**config.mk**
```make
export PLATFORM = ihp-sg13g2
export DESIGN_NAME = cam_dvp_capture
export DESIGN_NICKNAME = d
export VERILOG_FILES = /design/src/rtl/cam_dvp_capture.sv
export SDC_FILE = /design/constraint.sdc
export NUM_CORES = 1
export LEC_CHECK = 0
export BUFFER_PORTS_ARGS = -buffer_cell sg13g2_buf_1
export CAP_MARGIN = 30
export CORE_ASPECT_RATIO = 0.8
export CORE_MARGIN = 25
export CORE_UTILIZATION = 48
export CTS_CLUSTER_SIZE = 6
export DETAILED_ROUTE_END_ITERATION = 8
export PLACE_DENSITY = 0.82
export SLEW_MARGIN = 20
export SYNTH_ARGS = -nofsm -noshare
export SYNTH_HDL_FRONTEND = slang
export SYNTH_SLANG_ARGS = --single-unit
```
**constraint.sdc**
```tcl
create_clock -name clk_pclk -period 1.1 [get_ports clk_pclk]
set_input_delay 0.165 -clock clk_pclk [delete_from_list [all_inputs] [get_ports clk_pclk]]
set_output_delay 0.165 -clock clk_pclk [all_outputs]
set_load 0.02 [all_outputs]
```
**src/rtl/cam_dvp_capture.sv**
```systemverilog
// DVP pixel capture: waits for camera configuration, skips start-up frames, then
// assembles RGB565 pixels with frame/line markers. Optional statistics: CAM_CAP_STATS_EN.
module cam_dvp_capture #(
    parameter int H_ACTIVE       = 800,
    parameter int V_ACTIVE       = 480,
    parameter int SKIP_FRAMES    = 10,
    parameter bit VS_ACTIVE_HIGH = 1'b1
) (
    input  logic        clk_pclk,
    input  logic        rst_100,
    input  logic        cfg_done,
    input  logic        cap_en,
    input  logic        cam_vsync,
    input  logic        cam_href,
    input  logic [7:0]  cam_data,
    output logic [15:0] pix_data,
    output logic        pix_valid,
    output logic        pix_sof,
    output logic        pix_eol,
    output logic [9:0]  pix_x,
    output logic [8:0]  pix_y,
    output logic        frame_done,
    output logic        busy,
    output logic [15:0] frame_cnt,
    output logic        size_err
);

    localparam int         SKIP_W = (SKIP_FRAMES > 0) ? $clog2(SKIP_FRAMES + 1) : 1;
    localparam logic [9:0] X_MAX  = 10'(H_ACTIVE);
    localparam logic [9:0] X_LAST = 10'(H_ACTIVE - 1);
    localparam logic [8:0] Y_MAX  = 9'(V_ACTIVE);

    typedef enum logic [1:0] {
        ST_IDLE,
        ST_SKIP,
        ST_ARM,
        ST_CAPTURE
    } state_t;

    state_t            state, state_n;
    logic [1:0]        cfg_sync;
    logic              cfg_s;
    logic              vs_r, hr_r, hr_d, vs_act, vs_act_d;
    logic [7:0]        d_r;
    logic [SKIP_W-1:0] skip_cnt;
    logic              skip_load, skip_dec, frame_start, frame_end;
    logic              start_edge, end_edge, hr_fall;
    logic              in_cap, capturing, assemble, in_range, emit, line_end;
    logic              phase, line_has_byte;
    logic [7:0]        hi_byte;
    logic [9:0]        x_cnt;
    logic [8:0]        y_cnt;

    assign cfg_s      = cfg_sync[1];
    assign vs_act     = VS_ACTIVE_HIGH ? vs_r : ~vs_r;
    assign start_edge = vs_act_d & ~vs_act;
    assign end_edge   = ~vs_act_d & vs_act;
    assign hr_fall    = hr_d & ~hr_r;

    // A frame-end edge, or losing cfg_done, aborts whatever pixel is in flight.
    assign in_cap    = (state == ST_CAPTURE) && cfg_s;
    assign capturing = in_cap && !end_edge;
    assign assemble  = capturing && hr_r && phase;
    assign in_range  = (x_cnt < X_MAX) && (y_cnt < Y_MAX);
    assign emit      = assemble && in_range;
    assign line_end  = in_cap && hr_fall;
    assign busy      = (state == ST_CAPTURE);

    // NOTE: registers update with non-blocking assignments so every flop samples
    // pre-edge values; blocking here would create order-dependent simulation.
    always_ff @(posedge clk_pclk or negedge rst_100) begin
        if (!rst_100) begin
            cfg_sync <= '0;
            vs_r     <= 1'b0;
            hr_r     <= 1'b0;
            hr_d     <= 1'b0;
            d_r      <= '0;
            vs_act_d <= 1'b0;
        end else begin
            cfg_sync <= {cfg_sync[0], cfg_done};
            vs_r     <= cam_vsync;
            hr_r     <= cam_href;
            hr_d     <= hr_r;
            d_r      <= cam_data;
            vs_act_d <= vs_act;
        end
    end

    always_ff @(posedge clk_pclk or negedge rst_100) begin
        if (!rst_100) begin
            state    <= ST_IDLE;
            skip_cnt <= '0;
        end else begin
            state <= state_n;
            if (skip_load) begin
                skip_cnt <= SKIP_W'(SKIP_FRAMES);
            end else if (skip_dec) begin
                skip_cnt <= skip_cnt - 1'b1;
            end
        end
    end

    // NOTE: every output of this block gets a default first, so no path can
    // leave a variable unassigned and infer a latch.
    always_comb begin
        state_n     = state;
        skip_load   = 1'b0;
        skip_dec    = 1'b0;
        frame_start = 1'b0;
        frame_end   = 1'b0;
        if (!cfg_s) begin
            state_n = ST_IDLE;
        end else begin
            case (state)
                ST_IDLE: begin
                    state_n   = ST_SKIP;
                    skip_load = 1'b1;
                end
                ST_SKIP: begin
                    if (start_edge) begin
                        if (skip_cnt != '0) begin
                            skip_dec = 1'b1;
                        end else if (cap_en) begin
                            state_n     = ST_CAPTURE;
                            frame_start = 1'b1;
                        end else begin
                            state_n = ST_ARM;
                        end
                    end
                end
                ST_ARM: begin
                    if (start_edge && cap_en) begin
                        state_n     = ST_CAPTURE;
                        frame_start = 1'b1;
                    end
                end
                ST_CAPTURE: begin
                    if (end_edge) begin
                        state_n   = ST_ARM;
                        frame_end = 1'b1;
                    end
                end
                default: state_n = ST_IDLE;
            endcase
        end
    end

    always_ff @(posedge clk_pclk or negedge rst_100) begin
        if (!rst_100) begin
            phase         <= 1'b0;
            line_has_byte <= 1'b0;
            hi_byte       <= '0;
            x_cnt         <= '0;
            y_cnt         <= '0;
            pix_data      <= '0;
            pix_valid     <= 1'b0;
            pix_sof       <= 1'b0;
            pix_eol       <= 1'b0;
            pix_x         <= '0;
            pix_y         <= '0;
            frame_done    <= 1'b0;
        end else begin
            phase <= (capturing && hr_r) ? ~phase : 1'b0;
            if (capturing && hr_r && !phase) begin
                hi_byte <= d_r;
            end

            if (!hr_r) begin
                line_has_byte <= 1'b0;
            end else if (capturing) begin
                line_has_byte <= 1'b1;
            end

            // Counters saturate at the active size so overflow stays detectable.
            if (frame_start || hr_fall) begin
                x_cnt <= '0;
            end else if (assemble && (x_cnt < X_MAX)) begin
                x_cnt <= x_cnt + 1'b1;
            end

            if (frame_start) begin
                y_cnt <= '0;
            end else if (line_end && line_has_byte && (y_cnt < Y_MAX)) begin
                y_cnt <= y_cnt + 1'b1;
            end

            pix_valid <= emit;
            pix_sof   <= emit && (x_cnt == '0) && (y_cnt == '0);
            pix_eol   <= emit && (x_cnt == X_LAST);
            if (emit) begin
                pix_data <= {hi_byte, d_r};
                pix_x    <= x_cnt;
                pix_y    <= y_cnt;
            end

            frame_done <= frame_end;
        end
    end

`ifdef CAM_CAP_STATS_EN
    logic err_any;

    // Odd byte count, overflow, short line/frame, or vsync edge during href.
    assign err_any = (assemble && !in_range)
                   || (line_end && phase)
                   || (line_end && line_has_byte && (x_cnt < X_MAX))
                   || (in_cap && end_edge && (hr_r || (y_cnt < Y_MAX)));

    always_ff @(posedge clk_pclk or negedge rst_100) begin
        if (!rst_100) begin
            frame_cnt <= '0;
            size_err  <= 1'b0;
        end else begin
            if (frame_end) begin
                frame_cnt <= frame_cnt + 1'b1;
            end
            if (err_any) begin
                size_err <= 1'b1;
            end
        end
    end
`else
    assign frame_cnt = '0;
    assign size_err  = 1'b0;
`endif

endmodule

```
---- After elaboration in Yosys (flattened, before gate mapping) ----
Cells that the tools add are included.
word-level totals
  logic and storage cells ................. 98
  input bits .............................. 14
  bits in writable memories ............... 0
  output and inout bits ................... 57
  memories ................................ 0
  ROM bits ................................ 0
  flip-flop bits (word level) ............. 88
  latch bits .............................. 0
operators by class
  reductions and logical operators ........ 26
  $add $sub $neg .......................... 3
  muxes and demuxes ....................... 31
  divide/modulo/power cells ............... 0
  bitwise operators ....................... 7
  $lt $le $gt $ge ......................... 2
  shift operators ......................... 0
  equality and inequality tests ........... 9
  multiply operators ...................... 0
operator list
  cell                                                 count
  two-way mux 10 bit                                   2
  two-way mux 1 bit                                    18
  two-way mux 9 bit                                    2
  logical AND 1 bit                                    15
  adder 10 x 1 -> 10 bit, second input constant        1
  equality test 10 bit, second input constant          1
  logical NOT 10 bit                                   1
  < comparator 10 bit, second input constant           1
  two-way mux 2 bit                                    5
  adder 9 x 1 -> 9 bit, second input constant          1
  logical NOT 9 bit                                    1
  < comparator 9 bit, second input constant            1
  != test 3 bit, second input constant                 3
  two-way mux 4 bit                                    2
  case mux 2 bit (4 select lines)                      1
  nonzero test 2 bit                                   3
  equality test 2 bit, second input constant           2
  inverter 1 bit                                       4
  AND reduction 4 bit                                  1
  nonzero test 4 bit                                   1
  subtractor 4 x 1 -> 4 bit, second input constant     1
  AND 1 bit                                            3
  != test 3 x 2 -> 1 bit, second input constant        1
  equality test 2 x 1 -> 1 bit, second input constant  1
  other kinds (5)                                      6

---- Logic depth before layout (Yosys ltp) ----
Gate-level depths: netlist of run 1.
  word-level depth ........................ 9
  mapped depth ............................ 8
  gate-level depth less buffers ........... 6

---- Worst setup path before layout of run 1 ----
OpenSTA, ideal clock, no wires.
  path kind ............................... reg2reg
  start point ............................. register state[0]
  end point ............................... register pix_data[10]
  period minus slack after synthesis ...... 1.189 ns
  path slack .............................. -0.089 ns
  data arrival time ....................... 1.071 ns
  required time ........................... 0.981 ns
  buffers on the path ..................... 3
  stages on the path, launching flop included .. 9
  setup time .............................. 0.119 ns
  cell sequence ........................... dfrbpq_1 -> and3_1 -> nand4_1 -> buf_4 -> nor2_2 -> nand2_2 -> buf_8 -> buf_16 -> mux2_1
on the way
  cells in the longest elaborated chain, start to end .. 6
RTL lines
  item                            line  RTL
  start: declaration              40    state_t state, state_n;
  start signal: assignment        94    state <= state_n;
  equality test 2 bit             61    assign in_cap = (state == ST_CAPTURE) && cfg_s;
  logical AND 1 bit               61
  logical AND 1 bit               62    assign capturing = in_cap && !end_edge;
  logical AND 1 bit (2 in a row)  63    assign assemble = capturing && hr_r && phase;
  logical AND 1 bit               65    assign emit = assemble && in_range;
  end signal: assignment          191   pix_data <= {hi_byte, d_r};
  end: declaration                16    output logic [15:0] pix_data,
No other way between the ends.
A chain may end at the register's enable or synchronous reset.

---- Worst setup path in the final report of run 1 ----
  start point ............................. register state[1]
  end point ............................... register y_cnt[6]
on the way
  cells in the longest elaborated chain, start to end .. 6
  elaborated cells on any way between the ends .. 11
  those cells by class .................... 3 x eq/ne; 3 x mux; 5 x reduce/logical
RTL lines
  item                                                                       line  RTL
  parallel branches: the longest is 6 deep, another holds two-way mux 9 bit  --
  end signal: assignment                                                     184   y_cnt <= y_cnt + 1'b1;
  end: declaration                                                           52    logic [8:0] y_cnt;
Parallel ways; which one is timed is not known.

==> results of run 1 <==
## tightest hold or removal path: cells and delay by family
family	cells	cell delay (ns)
simple gates	1	0.06
buf+inv	1	0.07
compound gates	1	0.06
## metrics by stage
stage / utilization / std cells
2_1_floorplan: - / 296
3_3_place_gp: 0.5550 / 386
3_5_place_dp: 0.5550 / 386
4_1_cts: 0.6032 / 423
5_1_grt: 0.6142 / 430
6_report: 0.6142 / 430
## metal layers
metal   part of all wire  vias up  track usage  wire (um)
Metal5                 0        -            0          0
Metal3              0.46       62      0.09056       5224
Metal4             0.025        0    0.0004806        279
Metal1                 -     1293            -          -
Metal2              0.51     1094       0.1344       5804
## layout make-up
cell class / count / area share
Clock inverter: 8 / 0.005320
Clock buffer: 17 / 0.04788
Inverter: 10 / 0.006650
Tie cell: 17 / 0.01507
Sequential cell: 88 / 0.5274
Timing Repair Buffer: 134 / 0.1514
Multi-Input combinational cell: 156 / 0.2463
## logic make-up after synthesis
kind of cell | count (synthesis) | synth area share
compound gates | 9 | 0.01531
xor+xnor | 17 | 0.03722
buf+inv | 35 | 0.05665
flops | 88 | 0.6503
mux | 41 | 0.1136
other cells | 1 | 0.001095
simple gates | 89 | 0.1259
## registers in the layout, indices dropped and copies added, names as in the netlist, 2 cells and up
| signal | flops |
|---|---|
| hi_byte | 8 |
| pix_data | 16 |
| state | 2 |
| pix_y | 9 |
| skip_cnt | 4 |
| y_cnt | 9 |
| x_cnt | 10 |
| pix_x | 10 |
| d_r | 8 |
| cfg_sync | 2 |
## report_power, final
part           total, uW  switching [uW]  internal, uW
Sequential          4330            19.1          4310
Combinational        196             117          78.2
Clock               1920             799          1120
Total               6440             935          5510
## final timing paths
path / endpoint / slack [ns] / from / depth (start not counted)
max: y_cnt[6] / -0.02 / state[1] / 6
min: state[0] / 0.06 / cap_en / 3
max reg2reg: y_cnt[6] / -0.02 / state[1] / 6
min reg2reg: cfg_sync[1] / 0.20 / cfg_sync[0] / 0
max in group asynchronous: pix_y[6] / 0.65 / rst_100 / 3
min in group asynchronous: d_r[3] / 0.10 / rst_100 / 1
## synth_stat cells (2+ instances only)
cell	number
nand3b_1	2
a22oi_1	3
buf_1	19
nor4_1	10
nor2_1	28
nand2b_1	3
dfrbpq_1	88
a21oi_1	2
nand3_1	4
nand2_1	11
or3_1	4
or4_1	2
nand4_1	4
buf_16	3
inv_1	10
nor3_1	5
nor2b_1	4
xnor2_1	12
xor2_1	5
mux2_2	5
and4_1	3
and2_1	3
mux2_1	36
## timing repair
item / 4_1_cts / 5_1_grt
hold buffers: 11 / 0
endpoints found under the setup margin: 24 / 63
resized for setup: 4 / 15
endpoints found under the hold margin: 11 / 0
pin swaps: 1 / 6
setup buffers: 1 / 9
==> results.json, run 1 <==
{
  "wire_per_inst_um": 26.30,
  "layout-drive-gt1-share": 0.1372,
  "antenna_found_initial": 0,
  "startpoint_type": "flop",
  "finalPower_uw": 6444,
  "synth_ff_type": "dfrbpq_1",
  "grt_pass1_vias": 2598,
  "finalHoldViolCount": 0,
  "place_hpwl_mm": 8.673,
  "layout_common_cells": "buf_1 (105), dfrbpq_1 (85), mux2_1 (36), nor2_1 (26), buf_8 (23)",
  "area_growth_pct": 23.45,
  "grtUsageTotal": 0.05507,
  "core_area_um2": 13330,
  "period_needed_ns": 1.123,
  "taps": 0,
  "synth.avg_cell_area_um2": 23.68,
  "ant_nets": 0,
  "multi_input_area_um2": 2016,
  "drv_fanout": 1,
  "peakVddDrop_mv": 8.496,
  "vias_per_cell": 5.695,
  "drt_iter0_drc": 179,
  "rsz0062_at_grt": "yes",
  "portBuffers": 53,
  "hold_ws_ns": 0.05605,
  "ys_seq_elements": 88,
  "n_fill_cell": 658,
  "cts_tree": "built",
  "grt_pass1_wl_mm": 17.42,
  "finalSetupTns_ns": -0.1092,
  "fin_nets": 438,
  "clock_latency_ns": 0.34,
  "netlist-cell-type-count": 37,
  "synth_area_um2": 6630,
  "wl_mm": 11.31,
  "dieArea_um2": 28140,
  "core.rowCount": 27,
  "p_leak_uw": 0.3750,
  "cts_buffers": 17,
  "p_per_area_nw_per_um2": 787.3,
  "max_freq_mhz": 890.7,
  "cp_num_buf_inv": 1,
  "cp_cell_sequence": "and3_1, buf_2, and4_2, nand3_1, nor2b_1, nor4_1",
  "drc": 0,
  "vias": 2449,
  "post_synth_inst_count": 280,
  "synth_largest_type_area_fraction": 0.6503,
  "drtPass1Iterations": 4,
  "fin_ws_ns": -0.02271,
  "yosysWarnings": 1,
  "worstMarginPinSlew_ns": 0.1997,
  "violations": "max-fanout violations, negative setup slack",
  "clkSinkCount": 88,
  "slew_headroom": 0.9204,
  "cts_max_path_buffers": 2,
  "seq_area_um2": 4316,
  "cts.clk_slew.worst_paths_ns": 0.04,
  "min_path_type": "in -> reg",
  "final_common_cell": "buf_1",
  "finalMaxSlewViolations": 0,
  "fp.dieW_um": 181.4,
  "cpPeakStageDelay_ns": 0.21,
  "finalCritPeriodShare": 1.021,
  "cp.required_ns": 1.30,
  "worstPathArrival_ns": 1.32,
  "place_ws_ns": -0.05612,
  "status": "complete, but fails checks",
  "die_h_um": 155.1,
  "start_util": 0.4975,
  "cpMaxStageDelayCell": "and4_2",
  "io_pins": 71,
  "synth_top_area_cell": "dfrbpq_1",
  "critPathKind": "reg -> reg",
  "cp_max_fo": 5,
  "placed_area_um2": 7395,
  "max_cap_violations": 0,
  "cp-end-kind": "flop",
  "design_area_um2": 8185,
  "gp_congestion": 0.4838,
  "grt_start_max_net_pins": 17,
  "setup_viol": 15,
  "skew_ns": 0.004612,
  "cp_top_family": "simple AND/OR/NAND/NOR gates",
  "cts_htree_levels": 4,
  "seq_area_frac_synth": 0.6503,
  "cts_root_buffer": "buf_4",
  "grt_overflow": 0,
  "diodes": 0,
  "synthTopCellsByArea": "dfrbpq_1 (65%), mux2_1 (9.9%), nor2_1 (3.1%)"
}
Power figures use the tool's default switching activity.
==> run 2: changes to the inputs <==
REMOVE_ABC_BUFFERS = 1   (was default)
==> results.json, run 2 (synthesized netlist as in run 1, its figures left out) <==
{
  "wl_mm": 11.84,
  "cts.clk_slew.worst_paths_ns": 0.04,
  "cp.required_ns": 1.32,
  "worstPathArrival_ns": 1.37,
  "cp_max_fo": 6,
  "fin_nets": 437,
  "grt_start_max_net_pins": 17,
  "startpoint_type": "flop",
  "clock_latency_ns": 0.34,
  "max_freq_mhz": 872.2,
  "grt_pass1_vias": 2680,
  "r2r_setup_slack_ns": -0.05,
  "wire_per_inst_um": 27.60,
  "slew_headroom": 0.9112,
  "top_layer_used": "Metal4",
  "clkSinkCount": 88,
  "max_flop_register": "pix_data",
  "drc": 0,
  "final_cells": 429,
  "ant_nets": 0,
  "rsz0062_at_grt": "yes",
  "finalCritPeriodShare": 1.042,
  "die_h_um": 155.1,
  "place_ws_ns": -0.07681,
  "fp.dieW_um": 181.4,
  "min_from": "cap_en",
  "reg2reg_from": "state[1]",
  "layout_common_cells": "buf_1 (95), dfrbpq_1 (87), mux2_1 (36), nor2_1 (25), buf_8 (21)",
  "status": "complete, but fails checks",
  "min_path_type": "in -> reg",
  "antenna_found_initial": 0,
  "route.metal3.wl_mm": 5.126,
  "drtPass1Iterations": 4,
  "cp-end-kind": "flop",
  "peakVddDrop_mv": 8.637,
  "p_leak_uw": 0.3710,
  "dr_wl_metal4_um": 323,
  "top_regs": "pix_data: 16 flops, pix_x: 10 flops, x_cnt: 10 flops",
  "largest_reg_flops": 16,
  "gp_congestion": 0.5091,
  "cp-startpoint": "state[1]",
  "finalPower_uw": 6459,
  "cts_tree": "built",
  "vias": 2431,
  "max_cap_violations": 0,
  "portBuffers": 53,
  "grtUsageTotal": 0.05840,
  "start_util": 0.4975,
  "worstMarginPinSlew_ns": 0.2226,
  "taps": 0,
  "io_pins": 71,
  "area_growth_pct": 24.69,
  "finalSetupTns_ns": -1.060,
  "layout-drive-gt1-share": 0.1655,
  "cts_root_buffer": "buf_4",
  "p_per_area_nw_per_um2": 781.3,
  "setup_viol": 37,
  "finalMaxSlewViolations": 0,
  "final_common_cell": "buf_1",
  "cts_buffers": 17,
  "grt_pass1_wl_mm": 18.30,
  "vias_per_cell": 5.667,
  "violations": "max-fanout violations, negative setup slack",
  "skew_ns": 0.004919,
  "cts_max_path_buffers": 2,
  "cts_htree_levels": 4,
  "metal2Wirelength_mm": 6.392,
  "fin_ws_ns": -0.04650,
  "dp_cells": 384,
  "n_fill_cell": 641,
  "diodes": 0,
  "finalHoldViolCount": 0,
  "drv_fanout": 1,
  "dieArea_um2": 28140,
  "place_hpwl_mm": 8.642,
  "critPathKind": "reg -> reg",
  "core_area_um2": 13330,
  "core.rowCount": 27,
  "drt_iter0_drc": 164,
  "grt_overflow": 0,
  "period_needed_ns": 1.147
}
-- run 2: changes by cell type in the layout (fill, tap and decap cells not counted), sizes merged --
cell  previous run  this run
buf            140       139
-- run 2: power breakdown --
group / switching [uW] / internal (uW)
registers: 22.8 / 4310
clock network: 813 / 1120
logic: 116 / 76.9
-- run 2: final cells by class --
| cell class | instances | area (um^2) | area share |
|---|---|---|---|
| Clock inverter | 8 | 43.55 | 0.005268 |
| Tie cell | 17 | 123.4 | 0.01493 |
| Inverter | 10 | 54.43 | 0.006585 |
| Clock buffer | 17 | 391.9 | 0.04741 |
| Timing Repair Buffer | 133 | 1292 | 0.1563 |
| Sequential cell | 88 | 4313 | 0.5217 |
| Multi-Input combinational cell | 156 | 2048 | 0.2478 |
-- run 2: stage by stage --
| step | utilization | instance area (um^2) | hold slack (ns) |
|---|---|---|---|
| after floorplan | - | 6425 | 0.1836 |
| after global placement | 0.5534 | 7374 | 0.1901 |
| after detailed placement | 0.5534 | 7374 | 0.1974 |
| after CTS | 0.6077 | 8098 | 0.09628 |
| after global routing | 0.6204 | 8266 | 0.1237 |
| final | 0.6204 | 8266 | 0.1115 |
-- run 2: path summary, 6_finish.rpt --
check                          endpoint  depth (start not counted)
hold reg to reg             cfg_sync[1]                          0
setup / recovery            pix_data[0]                          8
min in group asynchronous  pix_data[11]                          1
max in group asynchronous    hi_byte[0]                          3
hold / removal                 state[0]                          3
setup reg to reg            pix_data[0]                          8
-- run 2: timing repair --
item | in CTS | in global routing
setup buffers | 5 | 6
hold buffers | 11 | 0
endpoints found under the setup margin | 42 | 67
pin swaps | 4 | 12
gates resized for setup | 5 | 26
hold endpoints to repair | 11 | 0
-- run 2: critical path, cell delays in order (launching register included) --
cell and delay [ns]:
dfrbpq_2 0.19, and3_1 0.13, nand4_1 0.10, buf_2 0.11, nor2_2 0.07, nand2_2 0.10
buf_8 0.11, buf_16 0.08, mux2_2 0.14
-- run 2: metal layers --
metal	global-route usage	up-vias
Metal3	0.09068	51
Metal4	0.0009612	0
Metal1	-	1292
Metal5	0	-
Metal2	0.1492	1088
